$ cat src/rtl/cpu_pkg.sv
// Shared CPU definitions.
// - OE_* : bit positions in the 8-bit bus output-enable vector {EO,PO,IOH,IOL,RO,XO,YO,DO}
// - IE_* : bit positions in the 6-bit bus input-enable vector {MI,II,RI,XI,YI,DI}
// - Arbiter state encoding (CPU=0, ADDR=1, DATA=2, GAP=3)
package cpu_pkg;

  localparam int OE_EO  = 7;
  localparam int OE_PO  = 6;
  localparam int OE_IOH = 5;
  localparam int OE_IOL = 4;
  localparam int OE_RO  = 3;
  localparam int OE_XO  = 2;
  localparam int OE_YO  = 1;
  localparam int OE_DO  = 0;

  localparam int IE_MI = 5;
  localparam int IE_II = 4;
  localparam int IE_RI = 3;
  localparam int IE_XI = 2;
  localparam int IE_YI = 1;
  localparam int IE_DI = 0;

  localparam logic [1:0] ST_CPU  = 2'd0;
  localparam logic [1:0] ST_ADDR = 2'd1;
  localparam logic [1:0] ST_DATA = 2'd2;
  localparam logic [1:0] ST_GAP  = 2'd3;

  typedef enum logic [1:0] {
    S_CPU  = ST_CPU,
    S_ADDR = ST_ADDR,
    S_DATA = ST_DATA,
    S_GAP  = ST_GAP
  } arb_state_t;

endpackage

$ cat src/rtl/dma_bus_arbiter_onehot_check.sv
// onehot_check: flags when more than one bit of the input vector is set.
// Ports:
//   i_vec   : vector under test
//   o_multi : 1 when popcount(i_vec) > 1
module onehot_check #(
  parameter int W = 8
) (
  input  logic [W-1:0] i_vec,
  output logic         o_multi
);

  // Clearing the lowest set bit leaves something only if two or more were set.
  logic [W-1:0] w_low_cleared;

  assign w_low_cleared = i_vec & (i_vec - {{(W-1){1'b0}}, 1'b1});
  assign o_multi       = |w_low_cleared;

endmodule

$ cat src/rtl/dma_bus_arbiter.sv
// dma_bus_arbiter: shares the CPU's 16-bit bus between the microcoded CPU and
// one DMA master. DMA is granted only at an instruction boundary (cpu_rt), and
// while granted the CPU's enables are masked and T-state is frozen while the
// arbiter sequences MI (address) then RI/RO (data) cycles.
// Ports:
//   clk, reset (async, active-low)
//   cpu_oe/cpu_ie/cpu_pp/cpu_rt : CPU control decode inputs
//   bus                         : shared bus value, captured on DMA reads
//   dma_req/we/addr/wdata/last  : DMA master request interface
//   bus_oe/bus_ie/pp_out        : gated enables to the datapath
//   t_hold                      : freeze T-state counter while granted
//   dma_drive/dma_bus_val       : DMA-driven bus value
//   dma_ack/dma_rdata           : word completion and registered read data
//   dma_grant                   : DMA owns the bus
//   bus_conflict                : sticky multiple-driver flag
module dma_bus_arbiter
  import cpu_pkg::*;
#(
  parameter int MAX_BURST = 8,
  parameter int CPU_MIN   = 2
) (
  input  logic        clk,
  input  logic        reset,
  input  logic [7:0]  cpu_oe,
  input  logic [5:0]  cpu_ie,
  input  logic        cpu_pp,
  input  logic        cpu_rt,
  input  logic [15:0] bus,
  input  logic        dma_req,
  input  logic        dma_we,
  input  logic [15:0] dma_addr,
  input  logic [15:0] dma_wdata,
  input  logic        dma_last,
  output logic [7:0]  bus_oe,
  output logic [5:0]  bus_ie,
  output logic        pp_out,
  output logic        t_hold,
  output logic        dma_drive,
  output logic [15:0] dma_bus_val,
  output logic        dma_ack,
  output logic [15:0] dma_rdata,
  output logic        dma_grant,
  output logic        bus_conflict
);

  localparam int BW = $clog2(MAX_BURST + 1);
  localparam int CW = (CPU_MIN > 0) ? $clog2(CPU_MIN + 1) : 1;

  arb_state_t     r_state;
  logic [BW-1:0]  r_burst_cnt;
  logic [CW-1:0]  r_credit;
  logic [15:0]    r_rdata;
  logic           r_conflict;
  logic           w_conflict;
  logic           w_burst_full;

  assign w_burst_full = (r_burst_cnt == BW'(MAX_BURST - 1));

  // Any two of {dma_drive, bus_oe[7:0]} active together is a bus fight.
  onehot_check #(.W(9)) u_onehot_check (
    .i_vec   ({dma_drive, bus_oe}),
    .o_multi (w_conflict)
  );

  always_ff @(posedge clk or negedge reset) begin
    if (!reset) begin
      r_state     <= S_CPU;
      r_burst_cnt <= '0;
      r_credit    <= '0;
      r_rdata     <= '0;
      r_conflict  <= 1'b0;
    end else begin
      if (w_conflict) r_conflict <= 1'b1;
      case (r_state)
        S_CPU: begin
          if (cpu_rt) begin
            if (r_credit != '0) r_credit <= r_credit - CW'(1);
            if (dma_req && (r_credit == '0)) r_state <= S_ADDR;
          end
        end
        S_ADDR: begin
          // Request withdrawn before the data cycle: abandon the word.
          r_state <= dma_req ? S_DATA : S_GAP;
        end
        S_DATA: begin
          if (r_burst_cnt != BW'(MAX_BURST)) r_burst_cnt <= r_burst_cnt + BW'(1);
          if (!dma_we) r_rdata <= bus;
          if (dma_last || !dma_req || w_burst_full) r_state <= S_GAP;
          else                                      r_state <= S_ADDR;
        end
        S_GAP: begin
          r_credit    <= CW'(CPU_MIN);
          r_burst_cnt <= '0;
          r_state     <= S_CPU;
        end
        default: r_state <= S_CPU;
      endcase
    end
  end

  always_comb begin
    bus_oe      = '0;
    bus_ie      = '0;
    pp_out      = 1'b0;
    t_hold      = 1'b1;
    dma_drive   = 1'b0;
    dma_bus_val = '0;
    dma_ack     = 1'b0;
    dma_grant   = 1'b1;
    case (r_state)
      S_CPU: begin
        bus_oe    = cpu_oe;
        bus_ie    = cpu_ie;
        pp_out    = cpu_pp;
        t_hold    = 1'b0;
        dma_grant = 1'b0;
      end
      S_ADDR: begin
        dma_drive     = 1'b1;
        dma_bus_val   = dma_addr;
        bus_ie[IE_MI] = 1'b1;
      end
      S_DATA: begin
        dma_ack = 1'b1;
        if (dma_we) begin
          dma_drive     = 1'b1;
          dma_bus_val   = dma_wdata;
          bus_ie[IE_RI] = 1'b1;
        end else begin
          bus_oe[OE_RO] = 1'b1;
        end
      end
      default: ;
    endcase
  end

  assign dma_rdata    = r_rdata;
  assign bus_conflict = r_conflict;

endmodule

$ cat config.mk
export PLATFORM = ihp-sg13g2
export DESIGN_NAME = dma_bus_arbiter
export DESIGN_NICKNAME = d
export VERILOG_FILES = /design/src/rtl/cpu_pkg.sv /design/src/rtl/dma_bus_arbiter_onehot_check.sv /design/src/rtl/dma_bus_arbiter.sv
export SDC_FILE = /design/constraint.sdc
export NUM_CORES = 1
export LEC_CHECK = 0
export BUFFER_PORTS_ARGS = -buffer_cell sg13g2_buf_2
export CAP_MARGIN = 30
export CORE_MARGIN = 24
export CORE_UTILIZATION = 42
export CTS_CLUSTER_DIAMETER = 100
export CTS_CLUSTER_SIZE = 5
export DETAILED_ROUTE_END_ITERATION = 8
export PLACE_DENSITY = 0.92
export SYNTH_ARGS = -nofsm -noshare
export SYNTH_HDL_FRONTEND = slang
export SYNTH_SLANG_ARGS = --single-unit
export TNS_END_PERCENT = 50
$ cat constraint.sdc
create_clock -name clk -period 1.5 [get_ports clk]
set_clock_uncertainty 0.2 [all_clocks]
set_input_delay 0.3 -clock clk [delete_from_list [all_inputs] [get_ports clk]]
set_output_delay 0.3 -clock clk [all_outputs]
set_load 0.01 [all_outputs]
Word level (Yosys, flattened, before mapping)
Cells that the tools add are included.
{ "classes": {"addsub": 3, "eq_ne": 9, "muxes": 25, "n_bitwise": 2, "reduce_logical": 14} }
{ "op_table": {"columns": ["operator", "count"], "rows": [
  ["$pmux W16 S2", 1],
  ["$mux W16", 1],
  ["$mux W2", 5],
  ["$and A9 B9 Y9", 1],
  ["$reduce_or A9 Y1", 1],
  ["$sub A9 B1 Y9 const B", 1],
  ["$mux W4", 2],
  ["$ne A2 B2 Y1 const B", 4],
  ["$pmux W1 S2", 4],
  ["$pmux W2 S4", 1],
  ["$pmux W4 S2", 1],
  ["$mux W1", 7],
  ["$mux W3", 2],
  ["$reduce_and A2 Y1", 3],
  ["$reduce_bool A2 Y1", 3],
  ["$add A4 B1 Y4 const B", 1],
  ["$eq A2 B2 Y1 const B", 2],
  ["$eq A4 B3 Y1 const B", 1],
  ["$logic_not A2 Y1", 2],
  ["$ne A4 B4 Y1 const B", 1],
  ["$pmux W2 S2", 1],
  ["$reduce_and A3 Y1", 1],
  ["$eq A2 B1 Y1 const B", 1],
  ["$logic_or A1 B1 Y1", 2],
  ["4 further kinds", 4]
]} }
{ "totals": {"reg_bits": 25, "in_bits": 69, "wordCells": 58} }

Depth between registers and ports, before layout
Gate-level depths: netlist (run 1).
{ "depth": {"word_depth": 5, "ltp_mapped": 6, "ltp_nobuf": 4} }

Cells and area by module
A second synthesis (run 1) with hierarchy kept.
{ "hier_totals": {"hier_cells": 179, "area_unflattened_um2": 2754.2} }
{ "by_module_without_submodules": {"columns": ["mod", "instances", "cells_per_inst", "area_each_um2", "seq_area_each_um2"], "rows": [
  ["dma_bus_arbiter", 1, 162, 2583.7, 1224.7],
  ["onehot_check", 1, 17, 170.6, 0.0]
]} }

Worst setup path after synthesis (run 1)
No wires, ideal clock.
{ "synth_timing": {"path_type": "register to output", "startpoint": "reg r_state[1]", "endpoint": "out dma_bus_val[7]", "t_arrival_ns": 0.718, "required_ns": 1.000, "setup_slack_ns": 0.282, "stages_incl_launch_ff": 7, "path_buffers": 2, "cell_sequence": "dfrbpq_1 nor2b_2 and2_1 buf_4 buf_8 a22oi_1 inv_1"} }
{ "synth_between": {"elab_chain_len": 2} }
{ "synth_lines": {"columns": ["element", "line_no", "rtl"], "rows": [
  ["start, declared", "dma_bus_arbiter.sv:49", "arb_state_t r_state;"],
  ["start signal, assigned", "dma_bus_arbiter.sv:83", "r_state <= dma_req ? S_DATA : S_GAP;"],
  ["$eq A2 B2 Y1 or $eq A2 B1 Y1 (tied branches)", "dma_bus_arbiter.sv:110", "case (r_state)"],
  ["$pmux W16 S2 (*)", "dma_bus_arbiter.sv:110", null],
  ["end, declared", "dma_bus_arbiter.sv:39", "output logic [15:0] dma_bus_val,"]
]} }
Every way passes the cells marked *; elsewhere a longest branch is shown, timed or not.

Final worst setup path (run 1)
{ "layout_timing": {"startpoint": "reg r_state[1]", "endpoint": "out dma_bus_val[8]"} }
The elaborated chain is that of the path after synthesis.

==> impl_summary.md, run 1 <==
Die
The core area is 5950 µm². The row count is 20. For this floorplan the total number of well-tap instances is 0. The x dimension of the die is about 130 µm. In this run the vertical extent of the chip is approximately 130 µm. The area of the die is 16200 µm².

Once the floorplan was initialized, standard cells occupied 44.2% of the core. about 120 I/O pins were placed.

STA
Summed over all failing endpoints, the final setup total negative slack is 0 ns. The part of the cycle the worst path needs is between 90% and 100%. The final worst hold slack is approximately 0.093 ns. In this run the tightest slew margin relative to its limit is 89.6%.

The number of max-fanout violations in the final report is 0. The number of failing hold endpoints at the final stage was 0. The achievable clock frequency is about 0.68 GHz. The total count of max-transition violations in the final report is 0. Setup repair after global routing could not meet its margin everywhere. The final critical-path required period is ~1.5 ns. The slew at the pin closest to its max-slew limit is around 0.26 ns. The total of endpoints with negative setup slack in the final report is 0.

Clock tree
For this design, the CTS-stage hold fixing added 0 buffers. The clock root buffer is buf_4. Clock latency on the worst-skew pair, taken at its later pin, is 0.19 ns. TritonCTS built the clock tree. After clock tree synthesis, the clock-pin slew on the worst setup and hold paths is about 0.050 ns. The H-tree depth is 2. The clock passes through at most 2 buffers. The clock drives 25 sinks. The TritonCTS buffer count is 5.

Layout
The sequential cell area in the final layout is about 1200 µm². After filler insertion, the fill cell instance count of the layout stands at 303. 0 antenna diodes ended up in the layout. With fillers left out, the area of the finished cells amounts to 3850 µm².

The area growth from synthesis to layout is 46.2%. Summing all multi-input logic gate instances after layout gives between 1000 and 1500 µm². The number of nets in the finished design is 368. The number of standard cells in the layout, taps in and fillers out is 300. In the final layout, the share of cells above drive strength 1 is between 40% and 50%.

Yosys
The proportion of netlist area held by the largest area contributor is 46.6%. The register bit count reported by yosys is 25. The mean instance size in the synthesized netlist is between 15 and 20 µm². The number of cells produced by synthesis is ~160. The cell with the most instances after synthesis is dfrbpq_1. Counting every net in the synthesized netlist gives about 230. The cell area that synthesis handed to floorplanning was 2630 µm². The synthesized design spends more area on one cell type than any other, namely dfrbpq_1. After synthesis, the cell types taking the most area are dfrbpq_1, mux2_1, a22oi_1. After synthesis, flip-flops and latches occupy a little under half of the total area. Counting instances in the post-synthesis netlist gives the leading cell types as dfrbpq_1, inv_1, a22oi_1, mux2_1, and2_1.

In the synthesized netlist the dominant register cell turns out to be dfrbpq_1. For this run, the number of Yosys warnings is 1. Synthesis instantiated 24 different standard cells from the library.

GRT
The global-route wire length before repair is 12400 µm. The number of global-route vias before repair came to between 1500 and 2000. Global routing used roughly 7.3% of the available tracks. Entering global routing, the biggest net connects 9 pins. The initial antenna violation count was 0. Global routing finished with a remaining overflow of 0.

Placement
Summing all placed instances gives a cell area of ~3700 µm². Summed over all nets, the half-perimeter wirelength after detailed placement is ~7500 µm. Routability-driven placement finished with a final weighted congestion of between 0.5 and 0.6. Including well taps, the total number of placed cells is about 290. The count of input and output buffers is between 100 and 150.

Min path
The path class of the lowest-slack min-delay path is input pin to register.

Route
Dividing the detail-routed via count by the number of cells gives approximately 5.4. In the detailed route, the total length drawn on Metal4 is roughly 210 µm. The detail route stage leaves a number of antenna-violating nets equal to 0. After detailed routing, the average wire length per cell comes to between 20 and 30 µm. The wire length on Metal2 is between 6000 and 7000 µm.

The number of detailed-route iterations in the first pass is 4. The amount of wire on Metal3 after detailed routing is around 2300 µm. The aggregate routed wire length is 8860 µm. The number of design rule violations left after detail routing is 0. The violation count after the first detailed-route iteration is about 140. The routed layout has around 1600 vias.

Setup path
The path type of the worst setup path is register to output pin. The required time at the worst-slack endpoint is 1.00 ns. The maximum fanout along the worst path is 6. Data arrives at the worst endpoint at 0.97 ns. The element type at the critical path start is a register. STA classifies the critical path endpoint as an output pin.

Power
The worst-case IR drop observed on VDD is 10200 µV. The static leakage is 159 nW. For this design the ratio of total power to cell area is 844 nW/µm².

Flow run
Across the run, the number of max-cap violations was 0.

Outcome
The run finished with clean final reports.
## state kept, by name, summed over array words and instances (netlist names)
register and flops:
bus_conflict 1, r_state 2, r_credit 2, r_burst_cnt 4, dma_rdata 16
## report_power, final
| part | switching (W) | internal [W] | total [W] |
|---|---|---|---|
| Clock | 0.000146 | 0.000129 | 0.000275 |
| Sequential | 0.000141 | 0.00134 | 0.00148 |
| Combinational | 0.000731 | 0.000763 | 0.00149 |
## stage by stage
stage          worst slack [ns]  util (%)  total power, W
3_3_place_gp              0.102      61.9         0.00285
6_report                 0.0332      64.6         0.00325
5_1_grt                 -0.0434      64.6         0.00343
3_5_place_dp             0.0495      61.9         0.00291
2_1_floorplan             0.282         -         0.00228
4_1_cts                  0.0215      64.1         0.00323
## placed cells by master, fill, tap and decap left out, types with 3 or more instances in the layout
master,instances
a21o_1,4
nor4_1,3
nand2b_1,5
dfrbpq_1,24
nor3_1,3
nor2b_2,3
inv_1,22
nor2_1,6
and2_1,12
buf_4,7
buf_2,126
mux2_1,16
a21oi_1,9
nor2b_1,4
nand2_1,7
a22oi_1,17
buf_1,15
o21ai_1,9
## per-layer routing
layer   GRT usage [%]  vias up  share of wire (%)
Metal1              -      841                  -
Metal2           24.5      740                 72
Metal3           6.92       44                 26
Metal4              0        0                2.4
Metal5              0        -                  0
## repair_timing
action	CTS	global route
setup buffers	4	2
pin swaps	1	0
endpoints found under the setup margin	16	25
gates resized for setup	7	6
endpoints found under the hold margin	0	0
## cells by family after synthesis
| family | Yosys count | synth area share [%] |
|---|---|---|
| AOI/OAI and AO/OA | 39 | 15.2 |
| buffers and inverters | 29 | 10.1 |
| DFF | 25 | 46.6 |
| muxes | 16 | 11.0 |
| and+or+nand+nor | 50 | 17.2 |
## layout make-up
cell class	instances	share of cell area (%)
Clock inverter	3	0.425
Clock buffer	5	1.89
Multi-Input combinational cell	105	29.8
Inverter	19	2.69
Timing Repair Buffer	143	33.3
Sequential cell	25	31.9
## critical path, stage by stage, from the launching register on
cell and delay [ns]:
dfrbpq_1 0.19, nor2b_2 0.11, and2_2 0.14, buf_4 0.11, a22oi_1 0.08, inv_1 0.05, buf_2 0.09
## path summary, 6_finish.rpt
| kind | startpoint | to | slack [ns] | depth (start not counted) |
|---|---|---|---|---|
| worst max-delay path | r_state[1] | dma_bus_val[8] | 0.03 | 6 |
| worst min-delay path | bus[1] | dma_rdata[1] | 0.09 | 2 |
| worst max register to register | r_state[1] | r_burst_cnt[2] | 0.13 | 7 |
| worst min register to register | bus_conflict | bus_conflict | 0.11 | 2 |
| max in group asynchronous | reset | r_burst_cnt[2] | 0.68 | 2 |
| min in group asynchronous | reset | dma_rdata[10] | 0.10 | 1 |
(Power assumes the default switching activity.)
==> run 2, diff against run 1 <==
--- a/config.mk
+++ b/config.mk
@@ -5,14 +5,15 @@
 export SDC_FILE = /design/constraint.sdc
 export NUM_CORES = 1
 export LEC_CHECK = 0
+export ABC_AREA = 1
 export BUFFER_PORTS_ARGS = -buffer_cell sg13g2_buf_2
 export CAP_MARGIN = 30
 export CORE_MARGIN = 24
-export CORE_UTILIZATION = 42
+export CORE_UTILIZATION = 43
 export CTS_CLUSTER_DIAMETER = 100
 export CTS_CLUSTER_SIZE = 5
 export DETAILED_ROUTE_END_ITERATION = 8
-export PLACE_DENSITY = 0.92
+export PLACE_DENSITY = 0.93
 export SYNTH_ARGS = -nofsm -noshare
 export SYNTH_HDL_FRONTEND = slang
 export SYNTH_SLANG_ARGS = --single-unit
==> constraint.sdc (replaced) <==
create_clock -name clk -period 1.6 [get_ports clk]
set_clock_uncertainty 0.2 [all_clocks]
set_input_delay 0.32 -clock clk [delete_from_list [all_inputs] [get_ports clk]]
set_output_delay 0.32 -clock clk [all_outputs]
set_load 0.01 [all_outputs]
==> impl_summary.md, run 2 <==
Outcome
The flow ran to the end, and the final reports show no timing, DRC or antenna violations.

STA
The final worst hold slack is 0.110 ns (+0.0172 ns). The total of endpoints with negative setup slack in the final report is 0 (unchanged). The final critical-path required period is 1.53 ns. Setup repair after global routing could not meet its margin everywhere. The final total negative setup slack is 0 ns (unchanged). The number of max-fanout violations in the final report came to 0 (unchanged). The achievable clock frequency is about 0.65 GHz. The slew at the pin closest to its max-slew limit was 0.220 ns (-0.0398 ns). The number of failing hold endpoints at the final stage is 0 (unchanged). The max-slew headroom at the worst pin is 91.2% (+1.6 points). The total count of max-transition violations in the final report is 0 (unchanged).

The part of the cycle the worst path needs is 95.5%.

Route
The violation count after the first detailed-route iteration was 59 (-59%). The average wire per cell in the routed design is 24.3 µm (-18%). The average via count per standard cell is 4.90 (-9.6%). The final antenna-violating net count is 0 (unchanged).

The number of design rule violations left after detail routing is 0 (unchanged). The aggregate routed wire length was 7740 µm (-13%). The via count came to 1558 (-4.1%). The number of detailed-route iterations in the first pass was 4 (unchanged).

Yosys
The number of cells produced by synthesis is 180 (+13%). The mean instance size in the synthesized netlist is 14.8 µm² (-11%). The sequential element share of the synthesized area is 46.0% (-0.55 points). The proportion of netlist area held by the largest area contributor is 46.0% (-0.55 points). The post-synthesis cell type with the largest combined area is dfrbpq_1. The distinct cell type count after synthesis is 25 (+4.2%). Sorting the synthesized cells by area gives the leading types as dfrbpq_1, mux2_1, nand2_1. The number of nets produced by synthesis is 249 (+9.2%). The most used flip-flop cell after synthesis is dfrbpq_1. The register bit count reported by yosys is 25 (unchanged). The cell with the most instances after synthesis is nand2_1. Sorting the synthesized cells by how often they occur yields nand2_1, inv_1, dfrbpq_1, o21ai_1, mux2_1. The combined area of all synthesized cells came to 2660 µm² (+1.2%). The yosys synthesis warning count was 1 (unchanged).

GRT
The number of global-route vias before repair is 1665 (+4.9%). The global routing Metal2 resource utilization came to 13.7% (-11 points). The global-route Metal3 utilization is 12.4% (+5.4 points). The initial antenna violation count was 0 (unchanged). The overall track demand over capacity in global routing was 6.50% (-0.79 points). The global-route Metal4 utilization is 0% (unchanged).

The remaining global-route overflow was 0 (unchanged). The routing layer with the top usage in global route is Metal2. The pin count of the biggest net entering global routing is 9 (unchanged). The global-route wire length before repair was 11300 µm (-8.6%).

Clock tree
The worst-skew pair later-pin latency is 0.19 ns (about the same). The total number of clock tree sinks is 25 (unchanged). The number of buffers on the longest clock path is 2 (unchanged). The H-tree depth is 2 (unchanged).

The tree is rooted in a buf_4. The clock transition time at the flip-flop clock pins of the worst setup and hold paths is 0.05 ns (about the same). The TritonCTS buffer count was 5 (unchanged).

The quantity of hold-fixing buffers added after cts is 0 (unchanged). TritonCTS built the clock tree.

Setup path
The path type of the worst setup path is register to output pin. The number of cells traversed by the worst register-to-register path was 8 (+1). The end of the worst register-to-register path is bus_conflict.

The worst path arrival time is 1.01 ns (+0.04 ns). The category of the worst setup path capture point is an output pin. The most critical setup path has its endpoint at dma_bus_val[12]. The first element of the critical path is r_state[1]. The worst setup path is launched from a register. The required time at the worst-slack endpoint is 1.08 ns (+0.08 ns). The critical register-to-register path startpoint is r_state[0]. The worst-case register-to-register setup slack is 0.35 ns (+0.22 ns). The maximum fanout along the worst path came to 8 (+2).

Placement
The count of input and output buffers is 120 (unchanged). The placed instance count is 306 (+7.0%). The global placement routability congestion is 0.619 (+19%). The half-perimeter wire length after detailed placement is 6870 µm (-8.1%).

Power
The static leakage is 153 nW (-4.2%). The power density relative to cell area is 737 nW/µm² (-13%). The sum of internal, switching and leakage power came to 0.00288 W (-11%).

The worst ir drop on vdd is 11000 µV (+7.2%).

Layout
The layout filler cell count is 310 (+2.3%). The number of standard cells in the layout, taps in and fillers out is 318 (+6.0%). The flip-flop count of the largest register after layout was 16 (unchanged).

The number of nets in the finished design is 386 (+4.9%). Leaving out fill and tap cells, the most frequent cells in the layout are buf_2, inv_1, nand2_1. The area growth from synthesis to layout is 46.6%. The number of antenna repair diodes is 0 (unchanged). The post-layout utilization of the core is 66.0% (+1.3 points). The fraction of layout instances using a drive strength above 1 is 45.0% (-1.4 points).

Leaving out fill and tap cells, the most frequent cell in the layout is buf_2.

Die
The I/O pin count was 121 (unchanged). The floorplan die height is 127 µm (-0.37%). The starting density of the core came to 45.0% (+0.79 points).

The core area is 5910 µm² (-0.61%). The area of the die is 16000 µm² (-0.74%). The row count is 20 (unchanged). The number of tap instances is 0 (unchanged). The x dimension of the die is 127 µm (-0.37%).

Min path
The startpoint identified for the worst hold timing path is r_credit[1]. The path class of the lowest-slack min-delay path is register to register. The number of instances on the worst hold path is 2 (unchanged).

Flow run
The total of max-cap violations is 0 (unchanged).
## run 2: power by group
part	internal (W)	switching, W	total (W)
Sequential	0.00122	0.000106	0.00133
Combinational	0.000630	0.000668	0.00130
Clock	0.000121	0.000129	0.000250
## run 2: critical path: stages, from the launching register on
cell      delay (ns)
dfrbpq_2        0.23
inv_4           0.04
nor2_2          0.10
nand2_2         0.10
buf_2           0.13
o21ai_1         0.11
buf_2           0.11
## run 2: worst min path at each step
| stage | end | slack, ns |
|---|---|---|
| detailed placement | r_credit[0] | 0.10 |
| floorplan | r_credit[0] | 0.08 |
| CTS | dma_rdata[0] | 0.12 |
| global route | dma_rdata[10] | 0.11 |
| global placement | r_credit[0] | 0.09 |
| finish | r_credit[0] | 0.11 |
## run 2: what timing repair did
| item | CTS | global route |
|---|---|---|
| endpoints found under the setup margin | 13 | 18 |
| pin swaps | 0 | 2 |
| gates resized for setup | 2 | 5 |
| setup buffers | 0 | 4 |
## run 2: per-stage QoR
step,instance area [µm²],setup slack (ns)
2_1_floorplan,2660,0.267
3_3_place_gp,3770,0.222
3_5_place_dp,3770,0.159
4_1_cts,3860,0.0222
5_1_grt,3900,-0.0129
6_report,3900,0.0723
## run 2: routing by layer
| metal | wire [µm] | share of wire, % | up-vias |
|---|---|---|---|
| Metal1 | - | - | 866 |
| Metal2 | 3580 | 46 | 677 |
| Metal3 | 4080 | 53 | 15 |
| Metal4 | 73 | 0.94 | 0 |
| Metal5 | 0 | 0 | - |
## run 2: layout make-up
class | instances | area, µm² | share of cell area [%]
clock buffers | 5 | 72.6 | 1.86
repair buffers | 136 | 1220 | 31.3
multi-input cells | 117 | 1190 | 30.4
flip-flops and latches | 25 | 1230 | 31.4
inverters | 32 | 180 | 4.60
clock inverters | 3 | 16.3 | 0.418
## run 2: logic make-up after synthesis
kind of cell | after synthesis | share of synthesized area (%)
buffers and inverters | 38 | 9.41
AND/OR/NAND/NOR | 72 | 23.2
flip-flops | 25 | 46.0
multiplexers | 16 | 10.9
AO/OA/AOI/OAI | 29 | 10.4
